==> config.mk <==
export PLATFORM = ihp-sg13g2
export DESIGN_NAME = trap_arbiter
export DESIGN_NICKNAME = d
export VERILOG_FILES = /design/src/rtl/trap_arbiter.sv
export SDC_FILE = /design/constraint.sdc
export NUM_CORES = 1
export LEC_CHECK = 0
export BUFFER_PORTS_ARGS = -buffer_cell sg13g2_buf_2
export CORE_MARGIN = 17
export CORE_UTILIZATION = 40
export DETAILED_ROUTE_END_ITERATION = 12
export PLACE_DENSITY = 0.75
export SLEW_MARGIN = 20
export SYNTH_ARGS = -nofsm -noshare
export SYNTH_HDL_FRONTEND = slang
export SYNTH_SLANG_ARGS = --single-unit
==> constraint.sdc <==
create_clock -name clk -period 2.4 [get_ports clk]
set_input_delay 0.6 -clock clk [delete_from_list [all_inputs] [get_ports clk]]
set_output_delay 0.6 -clock clk [all_outputs]
set_load 0.01 [all_outputs]
==> src/rtl/trap_arbiter.sv <==
// Commit-stage trap arbiter: synchronises the interrupt lines, resolves the highest-priority
// interrupt / exception / xRET and hands one trap to the CSR unit followed by a one-cycle flush.
module trap_arbiter #(
    parameter int XLEN      = 64,
    parameter bit HAS_SMODE = 1'b1,
    parameter int IRQ_SYNC  = 2
) (
    input  logic            clk,
    input  logic            rst_n,
    input  logic            commit_valid_i,
    input  logic [14:0]     commit_exc_i,
    input  logic [XLEN-1:0] commit_pc_i,
    input  logic [XLEN-1:0] commit_tval_i,
    input  logic [1:0]      priv_i,
    input  logic            mstatus_mie_i,
    input  logic            mstatus_sie_i,
    input  logic [11:0]     mie_i,
    input  logic [11:0]     mideleg_i,
    input  logic [15:0]     medeleg_i,
    input  logic [11:0]     mip_sw_i,
    input  logic            irq_mext_i,
    input  logic            irq_msw_i,
    input  logic            irq_mtimer_i,
    output logic [11:0]     mip_o,
    output logic            stall_o,
    output logic            trap_valid_o,
    input  logic            trap_ready_i,
    output logic [1:0]      trap_kind_o,
    output logic [3:0]      trap_cause_o,
    output logic [XLEN-1:0] trap_tval_o,
    output logic [XLEN-1:0] trap_epc_o,
    output logic [1:0]      trap_priv_o,
    output logic            flush_o
);

    localparam logic [1:0] PRIV_U = 2'd0;
    localparam logic [1:0] PRIV_S = 2'd1;
    localparam logic [1:0] PRIV_M = 2'd3;

    localparam logic [1:0] KIND_EXC  = 2'd0;
    localparam logic [1:0] KIND_IRQ  = 2'd1;
    localparam logic [1:0] KIND_XRET = 2'd2;

    localparam int EXC_FETCH_AF  = 14;
    localparam int EXC_FETCH_PF  = 13;
    localparam int EXC_LOAD_AF   = 12;
    localparam int EXC_LOAD_PF   = 11;
    localparam int EXC_STORE_AF  = 10;
    localparam int EXC_STORE_PF  = 9;
    localparam int EXC_FETCH_MIS = 8;
    localparam int EXC_LOAD_MIS  = 7;
    localparam int EXC_STORE_MIS = 6;
    localparam int EXC_ECALL     = 5;
    localparam int EXC_MRET      = 4;
    localparam int EXC_SRET      = 3;
    localparam int EXC_URET      = 2;
    localparam int EXC_ILLEGAL   = 1;
    localparam int EXC_BKPT      = 0;

    // Lowest priority at index 0; a later hit in the scan overrides an earlier one.
    localparam logic [5:0][3:0] IRQ_ORDER = {4'd11, 4'd3, 4'd7, 4'd9, 4'd1, 4'd5};

    typedef enum logic [1:0] {
        IDLE  = 2'd0,
        REQ   = 2'd1,
        FLUSH = 2'd2
    } state_t;

    function automatic logic irq_takeable(input logic       pend,
                                          input logic       deleg,
                                          input logic [1:0] priv,
                                          input logic       m_en,
                                          input logic       s_en);
        logic ok;
        if (deleg) begin
            ok = (priv == PRIV_U) || ((priv == PRIV_S) && s_en);
        end else begin
            ok = (priv != PRIV_M) || m_en;
        end
        return pend && ok;
    endfunction

    state_t                 state_r, state_s;
    logic [IRQ_SYNC-1:0][2:0] sync_r;
    logic [11:0]            mip_s;
    logic [11:0]            pend_s;
    logic                   irq_hit_s;
    logic [3:0]             irq_cause_s;
    logic                   ill_s;
    logic                   mret_ok_s;
    logic                   sret_ok_s;
    logic                   exc_hit_s;
    logic [3:0]             exc_cause_s;
    logic [XLEN-1:0]        exc_tval_s;
    logic                   ev_s;
    logic [1:0]             ev_kind_s;
    logic [3:0]             ev_cause_s;
    logic [XLEN-1:0]        ev_tval_s;
    logic [1:0]             ev_priv_s;
    logic                   latch_s;
    logic                   stall_s;
    logic                   trap_valid_r;
    logic                   flush_r;
    logic [1:0]             kind_r;
    logic [3:0]             cause_r;
    logic [XLEN-1:0]        tval_r;
    logic [XLEN-1:0]        epc_r;
    logic [1:0]             priv_r;
    logic                   unused_s;

    // Synchroniser chain, one {mext, mtimer, msw} triple per stage.
    always_ff @(posedge clk or negedge rst_n) begin
        if (!rst_n) begin
            sync_r <= '0;
        end else begin
            sync_r[0] <= {irq_mext_i, irq_mtimer_i, irq_msw_i};
            for (int i = 1; i < IRQ_SYNC; i++) begin
                sync_r[i] <= sync_r[i-1];
            end
        end
    end

    // Merge synchronised machine lines with the software-writable supervisor bits.
    always_comb begin
        mip_s     = 12'd0;
        mip_s[11] = sync_r[IRQ_SYNC-1][2];
        mip_s[7]  = sync_r[IRQ_SYNC-1][1];
        mip_s[3]  = sync_r[IRQ_SYNC-1][0];
        mip_s[9]  = mip_sw_i[9];
        mip_s[5]  = mip_sw_i[5];
        mip_s[1]  = mip_sw_i[1];
    end

    assign unused_s = ^{mip_sw_i[11:10], mip_sw_i[8:6], mip_sw_i[4:2], mip_sw_i[0]};

    // Pick the highest-priority takeable interrupt.
    always_comb begin
        irq_hit_s   = 1'b0;
        irq_cause_s = 4'd0;
        pend_s      = mip_s & mie_i;
        for (int k = 0; k < 6; k++) begin
            if (irq_takeable(pend_s[IRQ_ORDER[k]], HAS_SMODE && mideleg_i[IRQ_ORDER[k]],
                             priv_i, mstatus_mie_i, mstatus_sie_i)) begin
                irq_hit_s   = 1'b1;
                irq_cause_s = IRQ_ORDER[k];
            end else begin
                irq_hit_s   = irq_hit_s;
                irq_cause_s = irq_cause_s;
            end
        end
    end

    // Resolve exception cause/tval; returns not permitted at this privilege become illegal.
    always_comb begin
        ill_s = commit_exc_i[EXC_ILLEGAL] || commit_exc_i[EXC_URET]
             || (commit_exc_i[EXC_MRET] && (priv_i != PRIV_M))
             || (commit_exc_i[EXC_SRET] && ((priv_i == PRIV_U) || !HAS_SMODE));
        mret_ok_s   = commit_exc_i[EXC_MRET] && (priv_i == PRIV_M);
        sret_ok_s   = commit_exc_i[EXC_SRET] && (priv_i != PRIV_U) && HAS_SMODE;
        exc_hit_s   = 1'b1;
        exc_cause_s = 4'd0;
        exc_tval_s  = commit_tval_i;
        if (commit_exc_i[EXC_BKPT]) begin
            exc_cause_s = 4'd3;
            exc_tval_s  = commit_pc_i;
        end else if (commit_exc_i[EXC_FETCH_PF]) begin
            exc_cause_s = 4'd12;
        end else if (commit_exc_i[EXC_FETCH_AF]) begin
            exc_cause_s = 4'd1;
        end else if (ill_s) begin
            exc_cause_s = 4'd2;
            exc_tval_s  = commit_exc_i[EXC_ILLEGAL] ? commit_tval_i : {XLEN{1'b0}};
        end else if (commit_exc_i[EXC_FETCH_MIS]) begin
            exc_cause_s = 4'd0;
        end else if (commit_exc_i[EXC_ECALL]) begin
            exc_cause_s = 4'd8 + {2'd0, priv_i};
            exc_tval_s  = {XLEN{1'b0}};
        end else if (commit_exc_i[EXC_STORE_MIS]) begin
            exc_cause_s = 4'd6;
        end else if (commit_exc_i[EXC_LOAD_MIS]) begin
            exc_cause_s = 4'd4;
        end else if (commit_exc_i[EXC_STORE_PF]) begin
            exc_cause_s = 4'd15;
        end else if (commit_exc_i[EXC_LOAD_PF]) begin
            exc_cause_s = 4'd13;
        end else if (commit_exc_i[EXC_STORE_AF]) begin
            exc_cause_s = 4'd7;
        end else if (commit_exc_i[EXC_LOAD_AF]) begin
            exc_cause_s = 4'd5;
        end else begin
            exc_hit_s  = 1'b0;
            exc_tval_s = {XLEN{1'b0}};
        end
    end

    // Final selection: interrupt, then exception, then a legal xRET.
    always_comb begin
        ev_kind_s  = KIND_EXC;
        ev_cause_s = 4'd0;
        ev_tval_s  = {XLEN{1'b0}};
        ev_priv_s  = PRIV_M;
        if (irq_hit_s) begin
            ev_kind_s  = KIND_IRQ;
            ev_cause_s = irq_cause_s;
            ev_priv_s  = (HAS_SMODE && (priv_i <= PRIV_S) && mideleg_i[irq_cause_s]) ? PRIV_S : PRIV_M;
        end else if (exc_hit_s) begin
            ev_kind_s  = KIND_EXC;
            ev_cause_s = exc_cause_s;
            ev_tval_s  = exc_tval_s;
            ev_priv_s  = (HAS_SMODE && (priv_i <= PRIV_S) && medeleg_i[exc_cause_s]) ? PRIV_S : PRIV_M;
        end else if (mret_ok_s) begin
            ev_kind_s  = KIND_XRET;
            ev_priv_s  = PRIV_M;
        end else if (sret_ok_s) begin
            ev_kind_s  = KIND_XRET;
            ev_priv_s  = PRIV_S;
        end else begin
            ev_kind_s  = KIND_EXC;
        end
        ev_s = commit_valid_i && (irq_hit_s || exc_hit_s || mret_ok_s || sret_ok_s);
    end

    // State register.
    always_ff @(posedge clk or negedge rst_n) begin
        if (!rst_n) begin
            state_r <= IDLE;
        end else begin
            state_r <= state_s;
        end
    end

    // Next-state logic; stall is raised in the detecting cycle itself.
    always_comb begin
        state_s = state_r;
        latch_s = 1'b0;
        stall_s = 1'b0;
        case (state_r)
            IDLE: begin
                if (ev_s) begin
                    state_s = REQ;
                    latch_s = 1'b1;
                    stall_s = 1'b1;
                end else begin
                    state_s = IDLE;
                end
            end
            REQ: begin
                stall_s = 1'b1;
                if (trap_ready_i) begin
                    state_s = FLUSH;
                end else begin
                    state_s = REQ;
                end
            end
            FLUSH: begin
                stall_s = 1'b1;
                state_s = IDLE;
            end
            default: begin
                state_s = IDLE;
            end
        endcase
    end

    // Handshake outputs, registered from the next state.
    always_ff @(posedge clk or negedge rst_n) begin
        if (!rst_n) begin
            trap_valid_r <= 1'b0;
            flush_r      <= 1'b0;
        end else begin
            trap_valid_r <= (state_s == REQ);
            flush_r      <= (state_s == FLUSH);
        end
    end

    // Payload capture; frozen for the whole request regardless of commit inputs.
    always_ff @(posedge clk or negedge rst_n) begin
        if (!rst_n) begin
            kind_r  <= 2'd0;
            cause_r <= 4'd0;
            tval_r  <= {XLEN{1'b0}};
            epc_r   <= {XLEN{1'b0}};
            priv_r  <= 2'd0;
        end else if (latch_s) begin
            kind_r  <= ev_kind_s;
            cause_r <= ev_cause_s;
            tval_r  <= ev_tval_s;
            epc_r   <= commit_pc_i;
            priv_r  <= ev_priv_s;
        end
    end

    assign mip_o        = mip_s;
    assign stall_o      = stall_s;
    assign trap_valid_o = trap_valid_r;
    assign flush_o      = flush_r;
    assign trap_kind_o  = kind_r;
    assign trap_cause_o = cause_r;
    assign trap_tval_o  = tval_r;
    assign trap_epc_o   = epc_r;
    assign trap_priv_o  = priv_r;

endmodule

==> results.toml, run 1 <==
[timing]
timing.fmax_mhz = 433
measured_slew_at_the_worst_slew_check_pin_ps = 275
finalCritPeriodShare = 0.962
drv_fanout = 1
fin_skew_ps = 7.09
hold_viol_final = 0
timing.max_slew.rel_slack = 0.890
final-max-slew-violation-count = 0
setup_total_negative_slack_ps = 0
endpoints_failing_setup = 0
fin_crit_ps = 2310

[floorplan]
coreArea_sq_um = 32300
placement_rows = 47
boundaryPins = 357
tapCellCount = 0
floorplan_die_area_sq_um = 46700
die_y_microns = 216
die_width_microns = 216
start_util = 0.411

[status]
status = "finished, violations left"
failed_checks = "max-fanout violations"

[synthesis]
fraction_of_the_mapped_netlist_area_in_compound_gates = 0.149
yosys.area.top_type_share = 0.531
synthDominantAreaCellType = "dfrbpq_1"
syn-cell-area_sq_um = 13300
yosysWarningCount = 1
yosys.area_share.xor_xnor = 0
synth_area_leaders = "dfrbpq_1 (53%), mux2_1 (10%), a21o_1 (6.3%), a22oi_1 (5.6%), nor3_1 (4.0%)"
syn_avg_cell_area_sq_um = 20.8
syn-instance-count = 639
synth-simple-area-share = 0.126
synth.yosys.seq_area_share = 0.531
yosys.cell_types.count = 34
synthMuxAreaShare = 0.104
synth_comb_area_leader = "compound AO/OA/AOI/OAI gates"
synth_seq_cells = 144

[worst_setup_path]
cp.buffers_inverters = 3
worst_path_max_delay_cell = "o21ai_1"
cpLargestDelayFamily = "simple AND/OR/NAND/NOR gates"
worstReg2RegEnd = "trap_epc_o[34]"
reg2reg_depth = 10
critPathArrivalTime_ps = 1710
reg2reg_setup_slack_ps = 640
critical_path_required_ps = 1800
timing_worst_setup_path_type = "in -> out"
worst_setup_path_start_kind = "primary input"
launching_point_of_the_worst_reg2reg_path = "mip_o[7]"
path_cells = "buf_2 > buf_1 > nand3b_1 > a22oi_1 > nand3_1 > o21ai_1 > nand3_1 > buf_2"
worst_setup_path_start = "priv_i[0]"
path_max_fanout = 8
worstSetupEndpointType = "output port"
slowest_delay_ps = 210

[clock_network]
cts_clock_pin_slew_for_the_worst_setup_and_hold_paths_ps = 30
worstSkewPairLatency_ps = 370
cts_inserted_buffers = 49
cts_tree = "built"
numClockSinks = 144
clk_root_buffer_cell = "buf_8"
cts-htree-levels = 5
cts_buffer_depth = 3

[cells_and_area]
layout_common_cells = "buf_2 (340), dfrbpq_1 (144), buf_1 (100), mux2_1 (74), a22oi_1 (69)"
area_growth_syn_to_layout_pct = 33.8
finish.instance_area_sq_um = 17800
antenna_cells = 0
final_net_count = 1284
post_route_cells_drive_above_1_share = 0.381
num-fill-cells = 1720
layout_commonest_cell = "buf_2"
fin_cells = 1092
final_core_utilization = 0.550

[grt]
grt_antenna_before_repair = 0
grt_pass1_vias = 6967
grt_max_degree = 17
globalRouteOverflowTotal = 0
grt_usage = 0.0936
grt_pass1_wl_microns = 50600

[hold_path]
holdPathEnd = "mip_o[7]"
hp-start = "sync_r[1]"
hold_depth = 0
min_path_type = "reg -> reg"

[route]
detail_route.wl_per_cell_microns = 30.9
vias = 6481
drt-initial-drc-count = 281
drt-pass1-iter-count = 4
drt_drc_violations_left = 0
vias_per_cell = 5.93
detail-route-antenna-nets = 0
wirelength_microns = 33700

[placement]
place_congestion = 0.594
port-buffer-count = 330
dp.cells = 1021
dp_hpwl_microns = 27300
detailed_place.area_sq_um = 16100

[flow_run]
max_cap_violations = 0

[power]
worst_ir_drop_vdd_uv = 11500
power_leakage_uw = 1.05
powerDensity_nw_per_um2 = 528
per-stage QoR:
| stage | hold slack, ps | setup WS (ps) | power [uW] |
|---|---|---|---|
| floorplan | 184 | 79.5 | 5650 |
| global placement | 185 | 59.7 | 6510 |
| detailed placement | 186 | 14.2 | 6560 |
| CTS | 194 | 39.7 | 9450 |
| global route | 194 | -47.0 | 9760 |
| finish | 193 | 91.6 | 9380 |
how the worst max path moves through the flow:
| stage | to | depth (start not counted) |
|---|---|---|
| after floorplan | stall_o | 10 |
| after global placement | trap_epc_o[37] | 10 |
| after detailed placement | trap_epc_o[63] | 10 |
| after CTS | stall_o | 8 |
| after global routing | stall_o | 8 |
| final | stall_o | 8 |
sequential cells by signal, summed over array words and instances, names as in the netlist:
register / count
flush_o: 1
mip_o: 3
state_r: 1
sync_r: 3
trap_cause_o: 4
trap_epc_o: 64
trap_kind_o: 2
trap_priv_o: 2
trap_tval_o: 64
worst register-to-register path, stage by stage, from the launching register on:
cell and delay (ps):
dfrbpq_1 200, nand3b_1 60, nand3_1 110, a22oi_1 130, nand3_1 140, o21ai_1 210
buf_1 140, buf_8 100, buf_1 140, buf_1 220, mux2_1 200
routing by layer:
| layer | vias to the layer above | track usage | routed length, microns |
|---|---|---|---|
| Metal4 | 0 | 0.00149 | 782 |
| Metal1 | 3349 | - | - |
| Metal5 | - | 0 | 0 |
| Metal3 | 118 | 0.150 | 15200 |
| Metal2 | 3014 | 0.233 | 17700 |
what timing repair did:
item	CTS	global route
resized for setup	0	1
hold buffers	0	0
setup buffers	0	6
setup endpoints to repair	0	1
cell families after synthesis:
kind of cell,after synthesis
compound gates,176
buf+inv,77
flops,144
mux,75
other cells,1
simple gates,166
layout make-up:
class | count | area, sq um | area share
tie | 6 | 43.5 | 0.00245
timing repair buffer | 448 | 3980 | 0.224
inverter | 12 | 65.3 | 0.00368
clock buffer | 49 | 1500 | 0.0846
multi-input combinational | 417 | 5030 | 0.283
sequential | 144 | 7050 | 0.397
clock inverter | 16 | 87.1 | 0.00490
report_power, final:
| group | internal (uW) | switching, uW | total [uW] |
|---|---|---|---|
| sequential | 4310 | 259 | 4570 |
| combinational | 1040 | 911 | 1950 |
| clock | 1990 | 870 | 2860 |
cell usage after synthesis:
cell type,count
and3_1,2
buf_8,10
buf_2,10
or2_1,13
inv_1,12
buf_1,23
buf_4,11
tielo,1
a21o_1,66
nor4_1,3
nand3_1,23
buf_16,10
nand2b_1,6
nor2b_1,5
o21ai_1,22
nand4_1,1
a21oi_1,15
mux2_1,74
a22oi_1,69
nor2_1,10
nor4_2,1
dfrbpq_1,144
or4_1,3
and4_1,2
nand2_1,10
nand3b_1,8
nor2b_2,1
nor3_1,58
and2_1,4
nor3_2,15
a221oi_1,4
mux4_1,1
nor2_2,1
dlygate4sd2_1,1
(Power assumes the default switching activity.)
==> run 2: changes to the inputs <==
--- a/config.mk
+++ b/config.mk
@@ -5,11 +5,11 @@
 export SDC_FILE = /design/constraint.sdc
 export NUM_CORES = 1
 export LEC_CHECK = 0
-export BUFFER_PORTS_ARGS = -buffer_cell sg13g2_buf_2
 export CORE_MARGIN = 17
 export CORE_UTILIZATION = 40
 export DETAILED_ROUTE_END_ITERATION = 12
-export PLACE_DENSITY = 0.75
+export DONT_BUFFER_PORTS = 1
+export PLACE_DENSITY = 0.62
 export SLEW_MARGIN = 20
 export SYNTH_ARGS = -nofsm -noshare
 export SYNTH_HDL_FRONTEND = slang
==> run 2 against run 1 <==
The flow still finishes with violations (max-fanout violations). Cell area fell by 19%. Register-to-register slack improved by 30 ps. Core utilization fell by 10 points. First-iteration DRC count did not move. Clock power barely moved. Largest cell class unchanged. Largest power group unchanged. Highest routed layer is now Metal5.
==> results.toml, run 2 (synthesis results as in run 1) <==
[status]
status = "finished, violations left"
failed_checks = "max-fanout violations"

[worst_setup_path]
timing_worst_setup_path_type = "in -> out"
path_max_fanout = 4
critical_path_required_ps = 1800
reg2reg_setup_slack_ps = 670
worst_setup_path_start_kind = "primary input"
reg2reg_depth = 10
launching_point_of_the_worst_reg2reg_path = "mip_o[7]"
worstReg2RegEnd = "trap_epc_o[52]"
critPathArrivalTime_ps = 1630
worstSetupEndpointType = "output port"

[timing]
drv_fanout = 1
setup_total_negative_slack_ps = 0
hold_viol_final = 0
fin_skew_ps = 6.42
timing.max_slew.rel_slack = 0.879
finalCritPeriodShare = 0.929
endpoints_failing_setup = 0
timing.fmax_mhz = 448
fin_crit_ps = 2230
rsz0062_at_grt = "false"
measured_slew_at_the_worst_slew_check_pin_ps = 303
final-max-slew-violation-count = 0

[route]
vias_per_cell = 7.59
drt-pass1-iter-count = 5
detail-route-antenna-nets = 0
detail_route.wl_per_cell_microns = 43.5
drt-initial-drc-count = 281
wirelength_microns = 31100
drt_drc_violations_left = 0
metal4_wirelength_microns = 1070
wl_metal2_microns = 15900
vias = 5428
route.metal3.wl_microns = 14100

[grt]
grt_antenna_before_repair = 0
globalRouteOverflowTotal = 0
grt_pass1_wl_microns = 46000
grt_pass1_vias = 5570
groute.layer.metal2.usage = 0.213
global_route.usage.metal4 = 0.00243
grt_usage = 0.0868
grt_util_metal3 = 0.140
grt.busiest_layer = "Metal2"
grt_max_degree = 145

[floorplan]
start_util = 0.411
boundaryPins = 357
floorplan_die_area_sq_um = 46700
tapCellCount = 0
coreArea_sq_um = 32300
placement_rows = 47
die_y_microns = 216
die_width_microns = 216

[clock_network]
numClockSinks = 144
cts_tree = "built"
clk_root_buffer_cell = "buf_8"
worstSkewPairLatency_ps = 370
cts-htree-levels = 5
cts_resized = 0
cts_inserted_buffers = 49
cts_clock_pin_slew_for_the_worst_setup_and_hold_paths_ps = 30
cts_buffer_depth = 3

[hold_path]
min_path_type = "reg -> reg"
holdPathEnd = "mip_o[3]"
hp-start = "sync_r[0]"
hold_depth = 0

[cells_and_area]
final_core_utilization = 0.446
finish.instance_area_sq_um = 14400
post_route_cells_drive_above_1_share = 0.130
area_growth_syn_to_layout_pct = 8.65
antenna_cells = 0
layout_common_cells = "dfrbpq_1 (144), mux2_1 (74), a22oi_1 (69), a21o_1 (66), nor3_1 (58)"
layout_commonest_cell = "dfrbpq_1"
final_net_count = 907

[power]
cell_internal_pwr_uw = 6860
reported_net_switching_power_uw = 1880
clock_power_share = 0.331
power.switching_fraction = 0.215
powerDensity_nw_per_um2 = 606
seq_power_share = 0.562
combPwrFrac = 0.107
power_leakage_uw = 1.22
worst_ir_drop_vdd_uv = 5640

[placement]
port-buffer-count = 0
dp_hpwl_microns = 24300
place_congestion = 0.612
detailed_place.area_sq_um = 12800

[flow_run]
max_cap_violations = 0
## run 2: critical path: stages
cell and delay, ps:
or2_1 130, or4_1 220, nor3_2 150, nand3_1 170, o21ai_1 180, nand3_1 170
## run 2: per-layer routing
layer   part of all wire  vias up
Metal3              0.45      174
Metal5           0.00045        -
Metal1                 -     2613
Metal4             0.034        2
Metal2              0.51     2639
## run 2: repair_timing
item	CTS	global route
hold buffers	0	0
setup endpoints to repair	0	1
setup buffers	0	1
## run 2: per-stage QoR
step	hold slack, ps	power (uW)	setup slack [ps]	std cells
6_report	190	8740	170	715
2_1_floorplan	184	5650	79.5	644
3_5_place_dp	184	5880	3.91	649
3_3_place_gp	186	5830	48.1	649
4_1_cts	192	8800	35.4	714
5_1_grt	192	9040	65.4	715
## run 2: worst max path at each step
stage | start | end | depth (start not counted)
6_report | commit_exc_i[1] | stall_o | 6
5_1_grt | commit_exc_i[1] | stall_o | 6
4_1_cts | commit_exc_i[1] | stall_o | 6
3_5_place_dp | commit_exc_i[1] | trap_epc_o[52] | 9
3_3_place_gp | commit_exc_i[1] | trap_epc_o[51] | 9
2_1_floorplan | commit_exc_i[0] | stall_o | 10
## run 2: cell type report
| type | count | area [sq um] |
|---|---|---|
| fill | 1852 | 17900 |
| sequential | 144 | 7050 |
| multi-input combinational | 417 | 5030 |
| clock buffer | 49 | 1500 |
| timing repair buffer | 71 | 642 |
| clock inverter | 16 | 87.1 |
| inverter | 12 | 65.3 |
| tie | 6 | 43.5 |
## run 2: power groups by stage
stage,logic (uW),clock network [uW],registers (uW)
floorplan,950,0,4700
global route,1020,3040,4980
detailed placement,933,0,4950
global placement,888,0,4950
finish,933,2890,4910
CTS,931,2930,4940
==> run 3: changes to the inputs <==
--- a/config.mk
+++ b/config.mk
@@ -5,11 +5,14 @@
 export SDC_FILE = /design/constraint.sdc
 export NUM_CORES = 1
 export LEC_CHECK = 0
+export CELL_PAD_IN_SITES_DETAIL_PLACEMENT = 1
+export CELL_PAD_IN_SITES_GLOBAL_PLACEMENT = 2
 export CORE_MARGIN = 17
 export CORE_UTILIZATION = 40
 export DETAILED_ROUTE_END_ITERATION = 12
 export DONT_BUFFER_PORTS = 1
-export PLACE_DENSITY = 0.62
+export PLACE_DENSITY = 0.87
+export REMOVE_ABC_BUFFERS = 1
 export SLEW_MARGIN = 20
 export SYNTH_ARGS = -nofsm -noshare
 export SYNTH_HDL_FRONTEND = slang
==> run 3 against run 2 <==
The flow still finishes with violations (max-fanout violations). Worst setup slack got worse by 130 ps. Largest power group unchanged. Die area unchanged. Critical path type unchanged. Sequential power about the same.
==> results.toml, run 3 (synthesis results as in run 1) <==
[timing]
finalCritPeriodShare = 0.984
endpoints_failing_setup = 0
hold_viol_final = 0
drv_fanout = 1
fin_crit_ps = 2360
final-max-slew-violation-count = 0
measured_slew_at_the_worst_slew_check_pin_ps = 297
timing.max_slew.rel_slack = 0.881
rsz0062_at_grt = "true"
fin_skew_ps = 4.45
timing.fmax_mhz = 424
setup_slack_ps = 39.4

[clock_network]
worstSkewPairLatency_ps = 360
cts_buffer_depth = 3
cts_inserted_buffers = 49
numClockSinks = 144
cts_tree = "built"
cts-hold-fix-buffers = 0
cts_clock_pin_slew_for_the_worst_setup_and_hold_paths_ps = 20
clk_root_buffer_cell = "buf_8"
cts-htree-levels = 5

[hold_path]
hp-start = "sync_r[0]"
min_path_type = "reg -> reg"
holdPathEnd = "mip_o[3]"
hold_depth = 0

[power]
power_leakage_uw = 1.16
powerDensity_nw_per_um2 = 604
power.switching_fraction = 0.213
cell_internal_pwr_uw = 6860
worst_ir_drop_vdd_uv = 6550
clock_power_share = 0.326
combPwrFrac = 0.108
fin_total_pwr_uw = 8720
seq_power_share = 0.566
reported_net_switching_power_uw = 1860

[cells_and_area]
fin_cells = 716
finish.instance_area_sq_um = 14400
area_growth_syn_to_layout_pct = 8.66
layout_common_cells = "dfrbpq_1 (144), mux2_1 (74), a22oi_1 (69), a21o_1 (66), nor3_1 (58)"
layout_commonest_cell = "dfrbpq_1"
post_route_cells_drive_above_1_share = 0.116
final_net_count = 908
num-fill-cells = 2073
antenna_cells = 0

[placement]
place_congestion = 0.626
port-buffer-count = 0
detailed_place.area_sq_um = 12800
dp_hpwl_microns = 25500
dp.cells = 648
preCtsSetupSlack_ps = 3.98

[floorplan]
die_width_microns = 216
die_y_microns = 216
placement_rows = 47
floorplan_die_area_sq_um = 46700
boundaryPins = 357
start_util = 0.411
tapCellCount = 0
coreArea_sq_um = 32300

[worst_setup_path]
worst_setup_path_start_kind = "primary input"
worst_path_max_delay_cell = "nand3_1"
worstSetupEndpointType = "output port"
timing_worst_setup_path_type = "in -> out"
cp.buffers_inverters = 0
critical_path_required_ps = 1800
reg2reg_depth = 10
path_common_cell = "nand3_1"
worstReg2RegEnd = "trap_epc_o[21]"
path_cells = "nor4_2 > nand3_1 > nor3_2 > nand3_1 > o21ai_1 > nand3_1"
slowest_delay_ps = 260
launching_point_of_the_worst_reg2reg_path = "mip_o[7]"
reg2reg_setup_slack_ps = 690
critPathArrivalTime_ps = 1760
path_max_fanout = 3
cpLargestDelayFamily = "simple AND/OR/NAND/NOR gates"

[grt]
grt_pass1_vias = 5652
grt_usage = 0.0890
grt_antenna_before_repair = 0
grt_pass1_wl_microns = 47500
globalRouteOverflowTotal = 0
grt_max_degree = 145

[route]
vias = 5338
drt-pass1-iter-count = 4
drt-initial-drc-count = 282
detail-route-antenna-nets = 0
vias_per_cell = 7.46
drt_drc_violations_left = 0
wirelength_microns = 32000
detail_route.wl_per_cell_microns = 44.7

[status]
status = "finished, violations left"
failed_checks = "max-fanout violations"

[flow_run]
max_cap_violations = 0
run 3: cell count changes in the layout (fill, tap and decap cells not counted), sizes merged:
cell	delta
buf	+1
run 3: through the flow:
| step | hold WS (ps) | setup TNS (ps) | util |
|---|---|---|---|
| after global routing | 201 | -13.0 | 0.446 |
| after detailed placement | 186 | 0 | 0.397 |
| after floorplan | 184 | -704250 | - |
| after CTS | 193 | 0 | 0.446 |
| after global placement | 188 | 0 | 0.397 |
| final | 191 | 0 | 0.446 |
run 3: area by class of cell:
cell class                 instances  area [sq um]  share of cell area
sequential                       144          7050               0.489
multi-input combinational        417          5030               0.349
clock buffer                      49          1500               0.104
timing repair buffer              72           644              0.0446
clock inverter                    16          87.1             0.00604
inverter                          12          65.3             0.00453
tie                                6          43.5             0.00302
run 3: worst max-delay path by stage:
stage / startpoint / endpoint / slack, ps / cells after the start
CTS: commit_exc_i[0] / stall_o / 4 / 6
global placement: commit_exc_i[0] / stall_o / 120 / 6
detailed placement: commit_exc_i[0] / stall_o / 4 / 6
finish: commit_exc_i[9] / stall_o / 40 / 6
global route: commit_exc_i[0] / stall_o / -10 / 6
floorplan: commit_exc_i[1] / stall_o / -5710 / 6
run 3: power groups by stage:
stage	registers [uW]	clock network, uW	logic (uW)
3_3_place_gp	4950	0	888
6_report	4930	2840	940
4_1_cts	4950	2890	938
5_1_grt	5000	3010	1030
2_1_floorplan	4700	0	1130
3_5_place_dp	4950	0	954
run 3: timing repair:
| action | 4_1_cts | 5_1_grt |
|---|---|---|
| setup endpoints to repair | 0 | 1 |
| setup buffers | 0 | 3 |
| gates resized for setup | 0 | 0 |
run 3: layer usage:
metal / wire (microns) / up-vias / GRT usage / part of all wire
Metal5: 0 / - / 0 / 0
Metal1: - / 2604 / - / -
Metal2: 15900 / 2665 / 0.206 / 0.50
Metal3: 15700 / 69 / 0.155 / 0.49
Metal4: 328 / 0 / 0 / 0.010
